===== src/rtl/noc_arb_pkg.sv =====
// Shared types and helpers for the credit-regulated NoC send-port arbiter.
// Widths here describe the default configuration; parameterised modules derive their own.
package noc_arb_pkg;

   localparam int DEF_ADDRESS_WIDTH    = 4;
   localparam int DEF_VC_ADDRESS_WIDTH = 2;
   localparam int DEF_NUM_CREDITS      = 8;

   function automatic int credit_w(input int n);
      return $clog2(n + 1);
   endfunction

   typedef logic [credit_w(DEF_NUM_CREDITS)-1:0] credit_t;
   typedef logic [DEF_ADDRESS_WIDTH-1:0]         dest_t;
   typedef logic [DEF_VC_ADDRESS_WIDTH-1:0]      vc_t;

endpackage


===== src/rtl/rr_arbiter.sv =====
// Combinational round-robin picker: rotate eligible by rr_ptr, take the lowest set bit,
// rotate back. Output is one-hot, or zero when nothing is eligible.
module rr_arbiter #(
   parameter int NUM_REQ = 4,
   parameter int PW      = $clog2(NUM_REQ)
) (
   input  logic [NUM_REQ-1:0] eligible,
   input  logic [PW-1:0]      rr_ptr,
   output logic [NUM_REQ-1:0] grant
);

   logic [NUM_REQ-1:0] rotated;
   logic [NUM_REQ-1:0] rot_grant;

   always_comb begin
      rotated = '0;
      grant   = '0;
      for (int j = 0; j < NUM_REQ; j++) begin
         rotated[j] = eligible[(j + int'(rr_ptr)) % NUM_REQ];
      end
      // Two's-complement trick isolates the lowest set bit, i.e. first requester at/after rr_ptr.
      rot_grant = rotated & (~rotated + NUM_REQ'(1));
      for (int j = 0; j < NUM_REQ; j++) begin
         grant[(j + int'(rr_ptr)) % NUM_REQ] = rot_grant[j];
      end
   end

endmodule


===== src/rtl/noc_credit_arbiter.sv =====
// Shares one NoC send port among NUM_REQ masters, admitting a flit only when its destination
// holds a credit; returned replies re-credit the destination counter.
module noc_credit_arbiter
   import noc_arb_pkg::*;
#(
   parameter int NUM_REQ          = 4,
   parameter int ADDRESS_WIDTH    = 4,
   parameter int VC_ADDRESS_WIDTH = 2,
   parameter int WIDTH_DATA       = 36,
   parameter int NUM_CREDITS      = 8
) (
   input  logic                                 clk,
   input  logic                                 rst,
   input  logic [NUM_REQ-1:0]                   req_valid,
   output logic [NUM_REQ-1:0]                   req_ready,
   input  logic [NUM_REQ*WIDTH_DATA-1:0]        req_data,
   input  logic [NUM_REQ*ADDRESS_WIDTH-1:0]     req_dest,
   input  logic [NUM_REQ*VC_ADDRESS_WIDTH-1:0]  req_vc,
   output logic                                 out_valid,
   output logic [WIDTH_DATA-1:0]                out_data,
   output logic [ADDRESS_WIDTH-1:0]             out_dest,
   output logic [VC_ADDRESS_WIDTH-1:0]          out_vc,
   input  logic                                 out_ready,
   input  logic                                 credit_valid,
   input  logic [ADDRESS_WIDTH-1:0]             credit_dest,
   output logic                                 credit_err
);

   localparam int NUM_DEST = 2 ** ADDRESS_WIDTH;
   localparam int CW       = credit_w(NUM_CREDITS);
   localparam int PW       = $clog2(NUM_REQ);
   localparam logic [CW-1:0] FULL = CW'(NUM_CREDITS);

   logic [CW-1:0]               credit_q [NUM_DEST];
   logic [PW-1:0]               rr_ptr_q;
   logic [PW-1:0]               next_ptr;
   logic [NUM_REQ-1:0]          eligible;
   logic [NUM_REQ-1:0]          arb_grant;
   logic [NUM_REQ-1:0]          grant;
   logic                        can_issue;
   logic                        any_grant;
   logic [WIDTH_DATA-1:0]       sel_data;
   logic [ADDRESS_WIDTH-1:0]    sel_dest;
   logic [VC_ADDRESS_WIDTH-1:0] sel_vc;
   logic [PW-1:0]               sel_idx;
   logic [NUM_DEST-1:0]         dec_vec;
   logic [NUM_DEST-1:0]         inc_vec;
   logic                        err_hit;

   // Handshake: a flit moves on any cycle where valid and ready are both high. req_ready is a
   // combinational grant; out_valid/out_* are registered and hold stable until out_ready.
   always_comb begin
      eligible = '0;
      for (int i = 0; i < NUM_REQ; i++) begin
         eligible[i] = req_valid[i] &&
                       (credit_q[req_dest[i*ADDRESS_WIDTH +: ADDRESS_WIDTH]] != '0);
      end
   end

   rr_arbiter #(
      .NUM_REQ (NUM_REQ),
      .PW      (PW)
   ) u_rr_arbiter (
      .eligible (eligible),
      .rr_ptr   (rr_ptr_q),
      .grant    (arb_grant)
   );

   assign can_issue = ~rst & (~out_valid | out_ready);
   assign grant     = can_issue ? arb_grant : '0;
   assign req_ready = grant;
   assign any_grant = |grant;

   always_comb begin
      sel_data = '0;
      sel_dest = '0;
      sel_vc   = '0;
      sel_idx  = '0;
      for (int i = 0; i < NUM_REQ; i++) begin
         if (grant[i]) begin
            sel_data = req_data[i*WIDTH_DATA +: WIDTH_DATA];
            sel_dest = req_dest[i*ADDRESS_WIDTH +: ADDRESS_WIDTH];
            sel_vc   = req_vc[i*VC_ADDRESS_WIDTH +: VC_ADDRESS_WIDTH];
            sel_idx  = PW'(i);
         end
      end
   end

   assign next_ptr = (sel_idx == PW'(NUM_REQ - 1)) ? '0 : sel_idx + PW'(1);

   always_ff @(posedge clk) begin
      if (rst) begin
         out_valid <= 1'b0;
         out_data  <= '0;
         out_dest  <= '0;
         out_vc    <= '0;
         rr_ptr_q  <= '0;
      end else if (any_grant) begin
         out_valid <= 1'b1;
         out_data  <= sel_data;
         out_dest  <= sel_dest;
         out_vc    <= sel_vc;
         rr_ptr_q  <= next_ptr;
      end else if (out_ready) begin
         out_valid <= 1'b0;
      end
   end

   // A debit and a return hitting the same destination cancel, so neither saturation nor err applies.
   always_comb begin
      err_hit = 1'b0;
      for (int d = 0; d < NUM_DEST; d++) begin
         dec_vec[d] = any_grant && (sel_dest == ADDRESS_WIDTH'(d));
         inc_vec[d] = credit_valid && (credit_dest == ADDRESS_WIDTH'(d));
         if (inc_vec[d] && !dec_vec[d] && (credit_q[d] == FULL)) err_hit = 1'b1;
      end
   end

   always_ff @(posedge clk) begin
      if (rst) begin
         credit_err <= 1'b0;
         for (int d = 0; d < NUM_DEST; d++) credit_q[d] <= FULL;
      end else begin
         if (err_hit) credit_err <= 1'b1;
         for (int d = 0; d < NUM_DEST; d++) begin
            if (inc_vec[d] && !dec_vec[d] && (credit_q[d] != FULL)) begin
               credit_q[d] <= credit_q[d] + CW'(1);
            end else if (dec_vec[d] && !inc_vec[d]) begin
               credit_q[d] <= credit_q[d] - CW'(1);
            end
         end
      end
   end

endmodule


===== config.mk =====
export PLATFORM = asap7
export DESIGN_NAME = noc_credit_arbiter
export DESIGN_NICKNAME = d
export VERILOG_FILES = /design/src/rtl/noc_arb_pkg.sv /design/src/rtl/rr_arbiter.sv /design/src/rtl/noc_credit_arbiter.sv
export SDC_FILE = /design/constraint.sdc
export NUM_CORES = 1
export LEC_CHECK = 0
export ABC_AREA = 1
export ABC_CLOCK_PERIOD_IN_PS = 1240
export BUFFER_PORTS_ARGS = -buffer_cell BUFx2_ASAP7_75t_R
export CAP_MARGIN = 30
export CORE_AREA = 1 1 17.1 17.3
export CORNER = WC
export CTS_BUF_LIST = BUFx2_ASAP7_75t_R
export DETAILED_ROUTE_END_ITERATION = 7
export DIE_AREA = 0 0 18.1 18.3
export PLACE_DENSITY_LB_ADDON = 0.2
export REMOVE_ABC_BUFFERS = 1
export SYNTH_ARGS = -nofsm -noshare
export SYNTH_HDL_FRONTEND = slang
export SYNTH_SLANG_ARGS = --single-unit

===== constraint.sdc =====
# times in ps, capacitances in fF
create_clock -name clk -period 1240 [get_ports clk]
set_clock_uncertainty 15 [all_clocks]
set_input_delay 186 -clock clk [delete_from_list [all_inputs] [get_ports clk]]
set_output_delay 186 -clock clk [all_outputs]
set_load 1 [all_outputs]

==> flow_metrics.py, run 1 <==
metrics = {
    "flow_run": {
        "maxCapViolations": 0,
    },
    "timing": {
        "drv_slew": 0,
        "max_freq_mhz": 847,
        "whs_ps": 66.0,
        "maxSlewHeadroom": 0.134,
        "setup_viol_count_final": 0,
        "final.period_utilization": 0.952,
        "hold_viol": 0,
        "grt_setup_unrepaired": "false",
        "finalWorstSetupSlack_ps": 59.7,
        "min_period_ps": 1180,
        "tightestPinTransition_ps": 277,
        "tns_ps": 0,
    },
    "route": {
        "wirelength_um": 3430,
        "highest_layer": "M5",
        "first_pass_iters": 4,
        "num_vias": 11600,
        "routedLengthm2_um": 1220,
        "antenna_left": 0,
        "drc": 0,
        "route.m4.wl_um": 471,
        "dr_wl_m3_um": 1650,
        "viasPerCell": 7.22,
        "routedWlPerCell_um": 2.13,
        "drt_iter0_drc": 339,
    },
    "die": {
        "start_util": 0.568,
        "die_x_um": 18.1,
        "die_y_um": 18.3,
        "core_area_sq_um": 260,
        "fp.dieArea_sq_um": 331,
        "num_io_pins": 228,
        "num_rows": 60,
    },
    "clock_network": {
        "cts_sinks": 110,
        "cts_tree": "done",
        "post_cts_resized": 0,
        "clock_latency_ps": 126,
        "cts_post_setup_buffers_inserted": 0,
        "clockRootBuffer": "BUFx2",
        "numCtsBuffers": 9,
        "cts.clk_slew.worst_paths_ps": 104,
        "cts.htree.levels": 3,
        "holdBufCountCts": 0,
        "clock_path_buffers": 2,
    },
    "global_route": {
        "grt_pass1_wl_um": 5340,
        "grt_usage": 0.123,
        "grt_remaining_overflow": 0,
        "grt_max_degree": 49,
        "grt_pass1_vias": 10900,
    },
    "hold_path": {
        "min_path_type": "reg -> reg",
    },
    "placed_design": {
        "port_buffers": 227,
        "dp_hpwl_um": 2770,
        "place_congestion": 0.577,
        "place_area_sq_um": 164,
        "dp_slack_ps": -0.278,
    },
    "pwr": {
        "p_leak_nw": 1900,
        "power.density_nw_per_um2": 3940,
        "ir_worst_vdd_uv": 1800,
    },
    "logic_synthesis": {
        "synth_area_sq_um": 148,
        "yosys.area.top_type": "DFFHQNx1",
        "syn_inst": 1282,
        "synth_seq_cells": 110,
        "yosysTopAreaCellShare": 0.217,
        "synth_warnings": 1,
        "synth_area_leaders": "DFFHQNx1 22%, OAI21x1 9.9%, NOR2x1 9.3%",
        "seq_area_frac_synth": 0.217,
        "avgSynthCellArea_sq_um": 0.115,
        "ys_types": 42,
    },
    "critical_path": {
        "start_kind": "flop",
        "end_kind": "primary output",
        "critical_path_required_ps": 1039,
        "worstSetupPathType": "reg -> out",
        "crit_arrival_ps": 979,
        "rrSetupSlack_ps": 92,
        "critPathMaxFanout": 34,
    },
    "final_layout": {
        "antenna_cells": 0,
        "layout-drive-gt1-share": 0.313,
        "area_delta_synth_final_pct": 12.7,
        "design_area_sq_um": 166,
        "final_nets": 1692,
    },
    "outcome": {
        "status": "complete, no violations",
    },
}
-- cells in the final DEF (no fill, tap or decap), types with 6 or more instances in the layout --
| cell type | count |
|---|---|
| OA21x2 | 48 |
| OAI21x1 | 125 |
| AO221x1 | 38 |
| OR3x1 | 17 |
| NAND3x1 | 32 |
| FAx1 | 29 |
| AND2x2 | 48 |
| NOR2x1 | 157 |
| INVx2 | 19 |
| NAND2x2 | 21 |
| BUFx2 | 255 |
| DFFHQNx1 | 110 |
| OAI22x1 | 6 |
| NOR3x1 | 11 |
| INVx3 | 8 |
| AOI21x1 | 64 |
| AND3x1 | 57 |
| AO32x1 | 38 |
| AO21x1 | 27 |
| NOR2x2 | 17 |
| NAND2x1 | 121 |
| INVx1 | 180 |
| XNOR2x2 | 14 |
-- logic make-up (layout without fill, tap and decap cells) --
logic type      count (synthesis)  after routing  share of synthesized area
flops                         110            110                      0.217
simple gates                  499            499                      0.336
fa+ha+maj                      29             29                     0.0401
buf+inv                       270            476                      0.105
xor+xnor                       19             19                     0.0206
compound gates                355            355                      0.281
-- path summary, 6_finish.rpt --
check                                start                             to  cells after the start
max          credit_q[13][3]$_SDFFCE_PP1P_                   req_ready[1]                     16
min          credit_q[13][1]$_SDFFCE_PP0P_  credit_q[13][1]$_SDFFCE_PP0P_                      1
max reg2reg  credit_q[13][3]$_SDFFCE_PP1P_   credit_q[8][3]$_SDFFCE_PN1P_                     25
min reg2reg  credit_q[13][1]$_SDFFCE_PP0P_  credit_q[13][1]$_SDFFCE_PP0P_                      1
-- critical path, cell delays in order (launching register included) --
cell,delay (ps)
DFFHQNx1,136
INVx2,33
NOR3x1,51
NOR2x1,33
OAI21x1,26
NOR2x1,26
NOR2x1,32
OAI21x1,24
AOI21x1,48
NOR2x2,41
NOR2x2,42
NAND2x2,29
AOI21x1,83
NAND2x1,54
INVx2,30
BUFx2,101
BUFx2,61
-- through the flow --
step	utilization	total power, mW	instances
after floorplan	-	0.529	1225
after global placement	0.631	0.605	1592
after detailed placement	0.631	0.608	1592
after CTS	0.641	0.655	1608
after global routing	0.641	0.681	1608
final	0.641	0.655	1608
-- synth_stat cells (all sizes together) --
cell type and instances:
OR2 4, AO32 38, OR3 18, XOR2 5, NOR2 174, OAI22 6, AND4 1, AO221 38
OA211 2, OA21 48, AOI22 2, NAND3 32, AOI21 64, AND3 59, BUF 57, AND2 53
AO21 28, XNOR2 14, NAND2 142, DFFHQN 110, NOR3 12, INV 213, OAI21 125, OR4 4
AOI211 4, FA 29
-- registers in the layout (all words and copies together) (netlist names) --
register and count:
out_data 36, rr_ptr_q 2, credit_q 64, out_dest 4, out_valid 1, credit_err 1
out_vc 2
-- layout make-up --
type,instances,area [sq um]
clock buffer,9,0.656
tap,120,3.50
clock inverter,7,1.95
multi-input combinational,902,100
inverter,213,10.1
sequential,110,32.1
timing repair buffer,247,18.1
fill,1485,93.4
-- layer usage --
metal  up-vias  track usage
M3         764        0.252
M7           -            0
M1        4575            -
M5           0       0.0246
M4          91       0.0296
M6           0            0
M2        6172        0.291
-- report_power, final --
| part | internal [mW] | total [mW] | switching, mW |
|---|---|---|---|
| registers | 0.144 | 0.168 | 0.0241 |
| logic | 0.180 | 0.440 | 0.258 |
| clock network | 0.0121 | 0.0471 | 0.0351 |
| total | 0.336 | 0.655 | 0.317 |
Note: power is estimated with default switching activity, not from simulation.
==> inputs of run 2 (changes only) <==
--- a/config.mk
+++ b/config.mk
@@ -14,7 +14,7 @@
 export CTS_BUF_LIST = BUFx2_ASAP7_75t_R
 export DETAILED_ROUTE_END_ITERATION = 7
 export DIE_AREA = 0 0 18.1 18.3
-export PLACE_DENSITY_LB_ADDON = 0.2
+export PLACE_DENSITY = 0.83
 export REMOVE_ABC_BUFFERS = 1
 export SYNTH_ARGS = -nofsm -noshare
 export SYNTH_HDL_FRONTEND = slang
==> flow_metrics.py, run 2 (synthesis gave the netlist of run 1 again) <==
metrics = {
    "outcome": {
        "status": "complete, no violations",
    },
    "timing": {
        "tightestPinTransition_ps": 201,
        "min_period_ps": 1167,
        "setup_viol_count_final": 0,
        "drv_slew": 0,
        "grt_setup_unrepaired": "false",
        "tns_ps": 0,
        "hold_viol": 0,
        "final.period_utilization": 0.941,
        "max_freq_mhz": 857,
        "maxSlewHeadroom": 0.371,
    },
    "clock_network": {
        "cts_sinks": 110,
        "clock_latency_ps": 122,
        "cts.clk_slew.worst_paths_ps": 103,
        "clockRootBuffer": "BUFx2",
        "clock_path_buffers": 2,
        "cts.htree.levels": 3,
        "post_cts_resized": 0,
        "cts_tree": "done",
        "numCtsBuffers": 9,
        "cts_post_setup_buffers_inserted": 0,
        "holdBufCountCts": 0,
    },
    "route": {
        "viasPerCell": 7.26,
        "drt_iter0_drc": 398,
        "wirelength_um": 3440,
        "antenna_left": 0,
        "drc": 0,
        "first_pass_iters": 4,
        "num_vias": 11700,
        "routedWlPerCell_um": 2.14,
    },
    "final_layout": {
        "largest-register": "credit_q",
        "area_delta_synth_final_pct": 12.7,
        "final_cells": 1606,
        "layout-drive-gt1-share": 0.312,
        "fillers": 1409,
        "final_nets": 1690,
        "biggestRegsByFlops": "credit_q: 64 flops, out_data: 36 flops, out_dest: 4 flops",
        "mostFrequentLayoutCell": "BUFx2",
        "mostFrequentLayoutCells": "251 x BUFx2, 180 x INVx1, 157 x NOR2x1",
        "antenna_cells": 0,
        "largest_reg_flops": 64,
    },
    "critical_path": {
        "crit_arrival_ps": 966,
        "end_kind": "primary output",
        "critPathMaxFanout": 34,
        "critPathMaxStageDelay_ps": 125,
        "start_kind": "flop",
        "cpMostUsedCell": "NOR2x1",
        "cpMaxStageDelayCell": "DFFHQNx1",
        "cp_cell_sequence": "INVx1, NOR3x1, NOR2x1, NOR2x1, NOR2x1, NOR2x1, OAI21x1, AOI21x1, NOR2x2, NOR2x1, OAI21x1, NAND2x1, NAND2x1, INVx2, BUFx2, BUFx2",
        "worstSetupPathType": "reg -> out",
        "critical_path_required_ps": 1039,
    },
    "pwr": {
        "p_leak_nw": 1900,
        "switching_share": 0.484,
        "p_switching_mw": 0.316,
        "pwr-share-clk": 0.069,
        "p_comb_frac": 0.673,
        "ir_worst_vdd_uv": 1810,
        "intPower_mw": 0.335,
        "seqPwrFrac": 0.257,
        "power.density_nw_per_um2": 3930,
    },
    "die": {
        "start_util": 0.568,
        "num_rows": 60,
        "num_io_pins": 228,
        "die_y_um": 18.3,
        "fp.dieArea_sq_um": 331,
        "core_area_sq_um": 260,
        "die_x_um": 18.1,
    },
    "placed_design": {
        "port_buffers": 227,
        "dp_hpwl_um": 2830,
        "dp_cells": 1590,
        "place_congestion": 0.613,
    },
    "global_route": {
        "grt_max_degree": 48,
        "grt_pass1_wl_um": 5400,
        "grt_pass1_vias": 11000,
        "grt_remaining_overflow": 0,
        "grt_usage": 0.123,
    },
    "flow_run": {
        "maxCapViolations": 0,
    },
    "hold_path": {
        "min_path_type": "reg -> reg",
    },
}
-- run 2: changes by cell type in the layout (fill, tap and decap cells not counted) --
cell	previous run	this run
INVx4	4	5
INVx5	2	3
BUFx5	1	0
BUFx3	0	2
BUFx6f	0	1
CKINVDCx6p67	0	1
CKINVDCx10	2	1
BUFx2	255	251
CKINVDCx12	1	0
INVx6	2	0
CKINVDCx9p33	0	1
-- run 2: area by class of cell --
| type | instances | area (sq um) | area share |
|---|---|---|---|
| multi-input combinational | 902 | 100 | 0.602 |
| sequential | 110 | 32.1 | 0.193 |
| timing repair buffer | 245 | 18.0 | 0.108 |
| inverter | 213 | 10.1 | 0.0608 |
| tap | 120 | 3.50 | 0.0210 |
| clock inverter | 7 | 1.94 | 0.0117 |
| clock buffer | 9 | 0.656 | 0.00394 |
-- run 2: critical path: cells and delay by family (launching register included) --
kind,cells,cell delay [ps]
buf+inv,4,232
flops,1,125
compound gates,3,98
simple gates,9,383
-- run 2: metrics by stage --
| step | area, sq um | hold WS [ps] | total power, mW | utilization | setup WS [ps] |
|---|---|---|---|---|---|
| after floorplan | 142 | 64.9 | 0.529 | - | -68.3 |
| after global placement | 164 | 67.2 | 0.604 | 0.630 | 16.1 |
| after detailed placement | 164 | 68.2 | 0.608 | 0.630 | -5.68 |
| after CTS | 166 | 66.9 | 0.653 | 0.640 | 78.4 |
| after global routing | 166 | 69.6 | 0.679 | 0.640 | 29.3 |
| final | 166 | 66.5 | 0.653 | 0.640 | 72.7 |
-- run 2: final timing paths --
path	start	end	slack [ps]	depth (start not counted)
min reg2reg	credit_q[4][1]$_SDFFCE_PN0P_	credit_q[4][1]$_SDFFCE_PN0P_	66	1
min	credit_q[4][1]$_SDFFCE_PN0P_	credit_q[4][1]$_SDFFCE_PN0P_	66	1
max	credit_q[14][2]$_SDFFCE_PP0P_	req_ready[1]	73	16
max reg2reg	credit_q[14][2]$_SDFFCE_PP0P_	credit_q[6][3]$_SDFFCE_PN1P_	93	26
-- run 2: power groups by stage --
stage / sequential [mW] / combinational [mW] / clock [mW]
floorplan: 0.170 / 0.359 / 0
global placement: 0.171 / 0.432 / 0
detailed placement: 0.172 / 0.436 / 0
CTS: 0.168 / 0.439 / 0.0458
global route: 0.170 / 0.461 / 0.0483
finish: 0.168 / 0.440 / 0.0453
-- run 2: metal layers --
layer	track usage	wire length [um]
M2	0.280	1160
M3	0.257	1670
M4	0.0304	494
M5	0.0324	107
M6	0	0
M7	0	0
==> inputs of run 3 (changes only) <==
--- a/config.mk
+++ b/config.mk
@@ -5,16 +5,15 @@
 export SDC_FILE = /design/constraint.sdc
 export NUM_CORES = 1
 export LEC_CHECK = 0
-export ABC_AREA = 1
-export ABC_CLOCK_PERIOD_IN_PS = 1240
+export ABC_AREA = 0
 export BUFFER_PORTS_ARGS = -buffer_cell BUFx2_ASAP7_75t_R
 export CAP_MARGIN = 30
-export CORE_AREA = 1 1 17.1 17.3
+export CORE_AREA = 1 1 15.8 16
 export CORNER = WC
 export CTS_BUF_LIST = BUFx2_ASAP7_75t_R
 export DETAILED_ROUTE_END_ITERATION = 7
-export DIE_AREA = 0 0 18.1 18.3
-export PLACE_DENSITY = 0.83
+export DIE_AREA = 0 0 16.8 17
+export PLACE_DENSITY = 0.84
 export REMOVE_ABC_BUFFERS = 1
 export SYNTH_ARGS = -nofsm -noshare
 export SYNTH_HDL_FRONTEND = slang
==> flow_metrics.py, run 3 <==
metrics = {
    "logic_synthesis": {
        "yosysTopAreaCellShare": 0.263,
        "avgSynthCellArea_sq_um": 0.120,
        "synth_top_flop_cell": "DFFHQNx1",
        "yosys.area.top_type": "DFFHQNx1",
        "synth_warnings": 1,
        "synth_most_common_cell": "INVx1",
        "synth_area_sq_um": 122,
        "seq_area_frac_synth": 0.263,
        "syn_inst": 1016,
        "synth_area_leaders": "DFFHQNx1 26%, AO21x1 5.9%, INVx1 5.9%",
        "synth_seq_cells": 110,
        "yosys-top-cells-count": "164 x INVx1, 110 x DFFHQNx1, 82 x AO21x1, 69 x OR3x1, 68 x AND2x2",
        "synthArstFlopShare": 0,
        "ys_types": 45,
    },
    "critical_path": {
        "crit_arrival_ps": 1193,
        "rrSetupSlack_ps": 125,
        "critical_path_required_ps": 1317,
        "worstSetupPathType": "reg -> reg",
        "start_kind": "flop",
        "end_kind": "flop",
        "critPathMaxStageDelay_ps": 126,
        "cp_cell_sequence": "AND4x1, OA211x2, OR4x1, AO21x1, OA211x2, AO32x1, AO21x1, AND3x2, AOI211x1, NOR2x1, NAND3x1, INVx2, FAx1, FAx1, AND3x1, AO21x1",
        "critPathMaxFanout": 9,
        "cpMostUsedCell": "AO21x1",
        "crit_start": "credit_q[15][3]$_SDFFCE_PP1P_",
        "regToRegStartpoint": "credit_q[15][3]$_SDFFCE_PP1P_",
        "cpMaxStageDelayCell": "DFFHQNx1",
    },
    "global_route": {
        "grt_remaining_overflow": 0,
        "grt_pass1_wl_um": 4600,
        "grt_pass1_vias": 9363,
        "grt_max_degree": 44,
        "grt_usage": 0.123,
    },
    "final_layout": {
        "biggestRegsByFlops": "credit_q: 64 flops, out_data: 36 flops, out_dest: 4 flops",
        "antenna_cells": 0,
        "final_nets": 1410,
        "mostFrequentLayoutCell": "BUFx2",
        "largest_reg_flops": 64,
        "mostFrequentLayoutCells": "241 x BUFx2, 163 x INVx1, 110 x DFFHQNx1",
        "layout-drive-gt1-share": 0.363,
        "fillers": 1145,
        "largest-register": "credit_q",
        "area_delta_synth_final_pct": 14.4,
    },
    "die": {
        "die_x_um": 16.8,
        "core_area_sq_um": 219,
        "fp.dieArea_sq_um": 286,
        "start_util": 0.558,
        "num_io_pins": 228,
        "num_rows": 55,
        "die_y_um": 17,
    },
    "pwr": {
        "power.density_nw_per_um2": 2820,
        "ir_worst_vdd_uv": 1160,
        "pwr-share-clk": 0.098,
        "p_comb_frac": 0.542,
        "seqPwrFrac": 0.360,
        "p_leak_nw": 1650,
        "p_switching_mw": 0.156,
        "intPower_mw": 0.236,
        "switching_share": 0.397,
    },
    "route": {
        "routedWlPerCell_um": 2.24,
        "routedLengthm2_um": 1030,
        "antenna_left": 0,
        "wirelength_um": 2950,
        "route.m4.wl_um": 443,
        "dr_wl_m3_um": 1380,
        "num_vias": 10200,
        "first_pass_iters": 4,
        "drc": 0,
        "drt_iter0_drc": 343,
        "viasPerCell": 7.77,
    },
    "timing": {
        "whs_ps": 68.8,
        "grt_setup_unrepaired": "false",
        "final.period_utilization": 0.899,
        "tightestPinTransition_ps": 230,
        "min_period_ps": 1115,
        "hold_viol": 0,
        "max_freq_mhz": 897,
        "setup_viol_count_final": 0,
        "drv_slew": 0,
        "tns_ps": 0,
        "maxSlewHeadroom": 0.282,
    },
    "outcome": {
        "status": "complete, no violations",
    },
    "clock_network": {
        "clock_latency_ps": 114,
        "clockRootBuffer": "BUFx2",
        "cts.htree.levels": 3,
        "post_cts_resized": 0,
        "clock_path_buffers": 2,
        "holdBufCountCts": 0,
        "cts_sinks": 110,
        "cts.clk_slew.worst_paths_ps": 88,
        "numCtsBuffers": 9,
        "cts_post_setup_buffers_inserted": 0,
        "cts_tree": "done",
    },
    "hold_path": {
        "hold_start": "credit_q[13][1]$_SDFFCE_PP0P_",
        "min_path_type": "reg -> reg",
    },
    "flow_run": {
        "maxCapViolations": 0,
    },
    "placed_design": {
        "port_buffers": 227,
        "place_congestion": 0.638,
        "dp_hpwl_um": 2350,
    },
}
-- run 3: changes by cell type in the layout (fill, tap and decap cells not counted), moves of 44 or more --
| cell | delta |
|---|---|
| AND4x1 | +44 |
| AO21x1 | +55 |
| AOI21x1 | -54 |
| NAND2x1 | -65 |
| NOR2x1 | -138 |
| OAI21x1 | -96 |
| OR3x1 | +52 |
-- run 3: layout make-up --
| cell class | instances | area, sq um | share of cell area |
|---|---|---|---|
| Inverter | 170 | 7.58 | 0.0543 |
| Sequential cell | 110 | 32.1 | 0.230 |
| Tap cell | 110 | 3.21 | 0.0230 |
| Clock inverter | 7 | 1.30 | 0.00929 |
| Timing Repair Buffer | 236 | 17.3 | 0.124 |
| Clock buffer | 9 | 0.656 | 0.00470 |
| Multi-Input combinational cell | 674 | 77.5 | 0.555 |
-- run 3: path summary, 6_finish.rpt --
path,cells past startpoint,end
worst max-delay path,16,credit_q[11][2]$_SDFFCE_PP0P_
worst min-delay path,1,credit_q[13][1]$_SDFFCE_PP0P_
worst max register to register,16,credit_q[11][2]$_SDFFCE_PP0P_
worst min register to register,1,credit_q[13][1]$_SDFFCE_PP0P_
-- run 3: power by group through the flow --
stage / Clock, mW / Sequential [mW] / Combinational, mW
2_1_floorplan: 0 / 0.143 / 0.168
3_3_place_gp: 0 / 0.145 / 0.210
3_5_place_dp: 0 / 0.145 / 0.212
4_1_cts: 0.0391 / 0.142 / 0.213
5_1_grt: 0.0416 / 0.143 / 0.224
6_report: 0.0385 / 0.142 / 0.214
-- run 3: layer usage --
| layer | vias up | track usage |
|---|---|---|
| M1 | 3957 | - |
| M2 | 5417 | 0.282 |
| M3 | 748 | 0.243 |
| M4 | 99 | 0.0401 |
| M5 | 2 | 0.0332 |
| M6 | 2 | 0 |
| M7 | - | 0 |
-- run 3: cell families after synthesis --
family | after synthesis | synth area share
compound gates | 282 | 0.299
xor+xnor | 7 | 0.00919
fa+ha+maj | 29 | 0.0485
buf+inv | 232 | 0.102
flops | 110 | 0.263
simple gates | 356 | 0.278
-- run 3: critical path, delay by kind of cell, from the launching register on --
kind	cells	cell delay [ps]
fa+ha+maj	2	163
simple gates	6	387
buf+inv	1	39
flops	1	126
compound gates	7	357
-- run 3: per-stage QoR --
step / util / instance area [sq um] / instances / worst slack, ps / total power [mW]
floorplan: - / 117 / 954 / 8.93 / 0.310
global placement: 0.629 / 138 / 1300 / 87.7 / 0.355
detailed placement: 0.629 / 138 / 1300 / 69.4 / 0.357
CTS: 0.638 / 140 / 1316 / 141 / 0.394
global route: 0.638 / 140 / 1316 / 98.5 / 0.409
finish: 0.638 / 140 / 1316 / 125 / 0.394
